--- config.mk ---
export PLATFORM = asap7
export DESIGN_NAME = instr_queue
export DESIGN_NICKNAME = d
export VERILOG_FILES = /design/src/rtl/instr_queue_pkg.sv /design/src/rtl/instr_queue_storage.sv /design/src/rtl/instr_queue.sv
export SDC_FILE = /design/constraint.sdc
export NUM_CORES = 1
export LEC_CHECK = 0
export BUFFER_PORTS_ARGS = -buffer_cell BUFx2_ASAP7_75t_R
export CAP_MARGIN = 20
export CORE_ASPECT_RATIO = 0.9
export CORE_MARGIN = 1.5
export CORE_UTILIZATION = 41
export CORNER = BC
export DETAILED_ROUTE_END_ITERATION = 8
export PLACE_DENSITY = 0.58
export SKIP_LAST_GASP = 1
export SYNTH_ARGS = -nofsm -noshare
export SYNTH_HDL_FRONTEND = slang
export SYNTH_SLANG_ARGS = --single-unit
--- constraint.sdc ---
# times in ps, capacitances in fF
create_clock -name iq_clk -period 610 [get_ports iq_clk]
set_input_delay 30.5 -clock iq_clk [delete_from_list [all_inputs] [get_ports iq_clk]]
set_output_delay 30.5 -clock iq_clk [all_outputs]
set_load 1 [all_outputs]
--- src/rtl/instr_queue_pkg.sv ---
// Shared datapath sizes for the fetch path.
// Instruction width and default queue depth.
package instr_queue_pkg;

  localparam int IWIDTH   = 32;
  localparam int IQ_DEPTH = 8;

endpackage

--- src/rtl/instr_queue_storage.sv ---
// Instruction queue register file: DEPTH x WIDTH,
// one synchronous write port, one asynchronous read port.
module iq_storage #(
  parameter int DEPTH = 8,
  parameter int AW    = 3,
  parameter int WIDTH = 32
) (
  input  logic             clk,
  input  logic             we,
  input  logic [AW-1:0]    waddr,
  input  logic [WIDTH-1:0] wdata,
  input  logic [AW-1:0]    raddr,
  output logic [WIDTH-1:0] rdata
);

  logic [WIDTH-1:0] mem [DEPTH];

  always_ff @(posedge clk) begin
    if (we) begin
      mem[waddr] <= wdata;
    end
  end

  assign rdata = mem[raddr];

endmodule

--- src/rtl/instr_queue.sv ---
// Circular instruction FIFO between fetch and decode.
// Ports: iq_clk/iq_rst, flush, push/pop, head, full, count, overflow.
module instr_queue
  import instr_queue_pkg::*;
#(
  parameter int DEPTH = IQ_DEPTH,
  parameter int AW    = 3
) (
  input  logic              iq_clk,
  input  logic              iq_rst,
  input  logic              iq_i_flush,
  input  logic              iq_i_wr_en,
  input  logic [IWIDTH-1:0] iq_i_wr_instr,
  input  logic              iq_i_rd_en,
  output logic              iq_o_check_queue,
  output logic [IWIDTH-1:0] iq_o_queue_instr,
  output logic              iq_o_full,
  output logic [AW:0]       iq_o_count,
  output logic              iq_o_overflow
);

  localparam logic [AW:0] FULL_CNT = (AW+1)'(DEPTH);
  localparam logic [AW:0] ONE_CNT  = (AW+1)'(1);

  logic [AW-1:0]     rd_ptr;
  logic [AW-1:0]     wr_ptr;
  logic [AW:0]       count;
  logic              overflow;
  logic              full;
  logic              not_empty;
  logic              push_ok;
  logic              pop_ok;
  logic              mem_we;
  logic [IWIDTH-1:0] head;

  assign full      = (count == FULL_CNT);
  assign not_empty = (count != '0);

  // A push into a full queue is fine when the head
  // leaves in the same cycle: the freed slot is reused.
  assign pop_ok  = iq_i_rd_en && not_empty;
  assign push_ok = iq_i_wr_en && (!full || pop_ok);
  assign mem_we  = push_ok && !iq_rst && !iq_i_flush;

  iq_storage #(
    .DEPTH (DEPTH),
    .AW    (AW),
    .WIDTH (IWIDTH)
  ) u_storage (
    .clk   (iq_clk),
    .we    (mem_we),
    .waddr (wr_ptr),
    .wdata (iq_i_wr_instr),
    .raddr (rd_ptr),
    .rdata (head)
  );

  always_ff @(posedge iq_clk) begin
    if (iq_rst) begin
      rd_ptr   <= '0;
      wr_ptr   <= '0;
      count    <= '0;
      overflow <= 1'b0;
    end else if (iq_i_flush) begin
      rd_ptr <= '0;
      wr_ptr <= '0;
      count  <= '0;
    end else begin
      if (push_ok) begin
        wr_ptr <= wr_ptr + 1'b1;
      end
      if (pop_ok) begin
        rd_ptr <= rd_ptr + 1'b1;
      end
      unique case ({push_ok, pop_ok})
        2'b10:   count <= count + ONE_CNT;
        2'b01:   count <= count - ONE_CNT;
        default: count <= count;
      endcase
      if (iq_i_wr_en && !push_ok) begin
        overflow <= 1'b1;
      end
    end
  end

  assign iq_o_check_queue = not_empty;
  assign iq_o_queue_instr = not_empty ? head : '0;
  assign iq_o_full        = full;
  assign iq_o_count       = count;
  assign iq_o_overflow    = overflow;

endmodule

# Word-level counts from Yosys, hierarchy flattened
# Memory sizes are Yosys's and may differ from the RTL's. A register that Yosys moved wholly into a read port is not among the register bits.
# Cells that the tools add are included.
# totals
reg_bits	11
ramBits	256
in_bits	37
out_inout_bits	39
elab_cells	33
n_memories	1
# memory_table
name	depth	word_bits	rd	rd_ports_with_merged_regs	wr	line	source
u_storage.mem	8	32	1	1	1	instr_queue_storage.sv:16	logic [WIDTH-1:0] mem [DEPTH];
# op_classes
add_sub_neg	4
eq_ne	3
n_mux	6
n_bitwise	1
n_reduce_logical	14
# op_table
operator	n
$mux W32	1
$pmux W4 S2	1
$add A3 B1 Y3 const B	2
$mux W3	2
$logic_and A1 B1 Y1	5
$add A4 B1 Y4 const B	1
$eq A4 B4 Y1 const B	1
$logic_not A1 Y1	4
$reduce_bool A4 Y1	1
$sub A4 B1 Y4 const B	1
$eq A2 B1 Y1 const B	1
$eq A2 B2 Y1 const B	1
$mux W1	2
$reduce_and A2 Y1	1
$reduce_bool A2 Y1	1
$reduce_or A2 Y1	1
$logic_or A1 B1 Y1	1
$not A1 Y1	1

# Logic depth before layout (Yosys ltp)
# logic_depth
word_depth	8
depth_mapped	11
depth_no_buf	9

# Modules after synthesis
# From an unflattened synthesis, not the netlist that was laid out.
# hier_totals
hier_cells	1416
hier_area_um2	179.232
# by_module_without_submodules
mod	instances	cells_per_inst	area_each_um2	seq_area_each_um2
iq_storage	1	1299	166.197	74.650
instr_queue	1	117	13.035	3.208

# Worst setup path after synthesis
# No wires, ideal clock.
# synth_timing
path_type	register to register
start	reg count[1], in the netlist iq_o_count[1]
end	reg count[2], in the netlist iq_o_count[2]
setup_time_ps	15.0
arrival_ps	258.3
required_time_ps	595.0
path_slack_ps	336.6
path_stages_with_launch	11
path_buffers	1
synth_period_minus_slack_ps	273.4
path_cell_list	DFFHQNx1 -> AND4x1 -> INVx1 -> BUFx2 -> AND3x1 -> FAx1 -> INVx1 -> OR4x1 -> OA211x2 -> XNOR2x2 -> AND2x2
# synth_via
elab_chain_len	6
word_cells_on_any_way	12
classes_between	add/sub: 2; eq/ne: 3; mux: 1; reduce/logical: 6
# synth_rtl
item	line	source
start: declaration	instr_queue.sv:27	logic [AW:0] count;
start signal: assignment	instr_queue.sv:76	2'b10: count <= count + ONE_CNT;
start signal: assignment	instr_queue.sv:77	2'b01: count <= count - ONE_CNT;
start signal: assignment	instr_queue.sv:78	default: count <= count;
$reduce_bool A4 Y1 (*)	instr_queue.sv:37	assign not_empty = (count != '0);
named net iq_o_check_queue	instr_queue.sv:15	output logic iq_o_check_queue,
$logic_and A1 B1 Y1 (*)	instr_queue.sv:41	assign pop_ok = iq_i_rd_en && not_empty;
$logic_or A1 B1 Y1	instr_queue.sv:42	assign push_ok = iq_i_wr_en && (!full || pop_ok);
$logic_and A1 B1 Y1	instr_queue.sv:42	
$eq A2 B1 Y1 or $eq A2 B2 Y1 (tied branches)	instr_queue.sv:75	unique case ({push_ok, pop_ok})
$pmux W4 S2 or $reduce_bool A2 Y1 (tied branches)	--	
# The timed path passes the listed nets; every way through them passes the cells marked *.
# A chain may end at the register's enable or synchronous reset.

==> results.md <==
- I/O pins: 76
- Pre-Repair DR Iteration Count: 4
- TritonCTS Sinks: 270
- First-pass GRT wire length: 6090 microns
- Share of the synthesized area in the top cell type: 43.0%
- Drt wl/cell: 2.34 microns
- Worst-path maximum fanout: 107
- Area grow syn2layout: 8.52%
- IO buf count: 75
- VDD IR max: 2.59 mV
- Final Worst Setup Slack: 167 ps
- Buf+Inv Stages, Crit Path: 2
- Asr flop ratio synth: 0%
- Grt ovf: 0
- Top post-synthesis cells by area: DFFHQNx1 43%, AO21x1 9.5%, NAND2x1 9.4%
- Unrepaired setup endpoints after global routing: no
- Crit path launch type: register
- Inserted Clock Buffers: 16
- HPWL Detailed: 2140 microns
- Initial Utilization: 41.8%
- Post-synthesis sequential area ratio: 43.0%
- Clock-pin slew on the worst setup and hold paths: 14 ps
- F_max: 2260 MHz
- Clk Latency, worst-skew pair: 65 ps
- Routed M3 length: 1790 microns
- #FFs+latches synth: 270
- Slowest-stage cell, CP: DFFHQNx3
- Post-Syn Area: 183 sq um
- Die width: 25.3 microns
- CTS HTree Levels: 1
- Fin. Hold Viols: 0
- N_diodes: 0
- CP arrival: 412 ps
- Vias: 12800
- Total of max-cap violations: 0
- M4 Wirelength: 260 microns
- Worst-margin pin slew: 259 ps
- WL final: 3950 microns
- Synthesized area per cell: 0.126 sq um
- Fin nets: 1569
- LEAKAGE: 135 nW
- CP Cell Sequence: BUFx6f, OA211x2, OR3x1, OA211x2, BUFx2
- Final Setup Violations: 0
- Area of the core: 439 sq um
- Slowest stage delay, CP: 95 ps
- Area of the die: 583 sq um
- Final Cell Area: 199 sq um
- Final min period: 443 ps
- Status: finished, final reports clean
- Top cell by count, worst path: OA211x2
- CP top delay family: compound AO/OA/AOI/OAI gates
- Layout cell share with drive strength beyond 1: 31.2%
- Clk_skew: 7.70 ps
- Vert. Die Dim: 23.1 microns
- CTS max path bufs: 3
- Syn_nets: 1496
- Top FF cell, synth: DFFHQNx1
- Post-route DRC: 0
- Final period utilization: 72.6%
- M2 wire length: 1810 microns
- Netlist cell types: 34
- Hold slack final: 2.81 ps
- ANT nets after route: 0
- Total GRT Usage: 7.97%
- Largest net degree at the start of global routing: 119
- CTS tree: built
- Critical Path RT: 580 ps
- Setup TNS: 0 ps
- CP endpoint kind: output pin
- Gpl congestion: 0.522
- Yosys warnings: 1
- Fin. max-slew vios: 0
- Dpl cell area: 184 sq um
- Setup slack, reg-to-reg: 264 ps
- Post-synth top area cell: DFFHQNx1
- Pre-CTS WS: 249 ps
- Initial DRC Count: 273
- Root Buffer: BUFx8
- Vias per Instance: 7.57
- CTS resizes: 0
- Relative slew margins: 19.1%
- CP Class: register to output pin
- Vias in the first global route: 11400
- Min-delay worst type: primary input to register
- Fin util: 45.3%
- PwrDens: 7890 mW/mm^2
- Post-Syn Instances: 1458
- Count of standard-cell rows: 73
-- cell families after synthesis --
logic type,after synthesis,synth area share [%]
buffers and inverters,263,8.77
DFF,270,43.0
AOI/OAI and AO/OA,458,25.1
and+or+nand+nor,460,22.5
xor gates and xnor gates,6,0.525
adders and majority gates,1,0.111
-- tightest hold or removal path, cell delays in order --
cell and delay, ps:
BUFx2 11, BUFx2 18, AO21x1 18
-- cells in the mapped netlist, types with 6 or more instances --
cell type,instances
AND2x2,6
AND3x1,72
AO21x1,198
AO21x2,27
BUFx2,91
BUFx3,21
DFFHQNx1,270
INVx1,145
NAND2x1,196
NOR2x1,131
OA211x2,130
OA21x2,98
OR3x1,34
-- cells in the final DEF, fill, tap and decap left out, drive strengths merged, types with 3 or more instances in the layout --
cell      n
DFFHQN  270
AO21    225
NAND2   197
BUF     197
INV     148
NOR2    131
OA211   130
OA21     98
AND3     72
OR3      35
AND2      6
AND4      5
OR5       5
XNOR2     4
OR4       3
-- stage by stage --
step / power (W) / std cells
2_1_floorplan: 0.000987 / 1458
3_3_place_gp: 0.00103 / 1571
3_5_place_dp: 0.00103 / 1571
4_1_cts: 0.00158 / 1677
5_1_grt: 0.00161 / 1687
6_report: 0.00157 / 1687
-- report_power, final --
part	internal [W]	leakage [nW]	switching, W
logic	0.000130	90.2	0.0000926
clock network	0.000304	6.73	0.000249
registers	0.000754	37.8	0.0000384
-- flip-flops by register name, indices dropped and copies added, names as in the netlist, named ones only --
register       count
iq_o_overflow      1
rd_ptr             3
iq_o_count         4
wr_ptr             3
u_storage.mem    256
-- metal layers --
layer	track usage (%)	part of all wire (%)	up-vias
M2	20.7	46	7124
M6	0	0	0
M1	-	-	5001
M4	1.34	6.6	75
M7	0	0	-
M5	1.30	2.2	0
M3	15.4	45	574
-- final cells by class --
cell class / count / area (sq um)
Clock buffer: 25 / 6.58
Clock inverter: 3 / 0.554
Fill cell: 2258 / 240
Inverter: 146 / 6.40
Multi-Input combinational cell: 925 / 88.4
Sequential cell: 270 / 78.8
Tap cell: 146 / 4.26
Timing Repair Buffer: 172 / 13.8
-- what timing repair did --
action,CTS,global route
setup buffers,0,0
endpoints found under the setup margin,0,0
endpoints found under the hold margin,256,8
hold buffers,78,6
-- worst paths after layout --
check                                           from              endpoint  cells past startpoint
worst max-delay path                        register   iq_o_queue_instr[2]                      5
worst min-delay path               iq_i_wr_instr[14]  u_storage.mem[6][14]                      3
worst max register to register         iq_o_count[0]  u_storage.mem[2][15]                      5
worst min register to register  u_storage.mem[5][12]  u_storage.mem[5][12]                      2
Note: power is estimated with default switching activity, not from simulation.
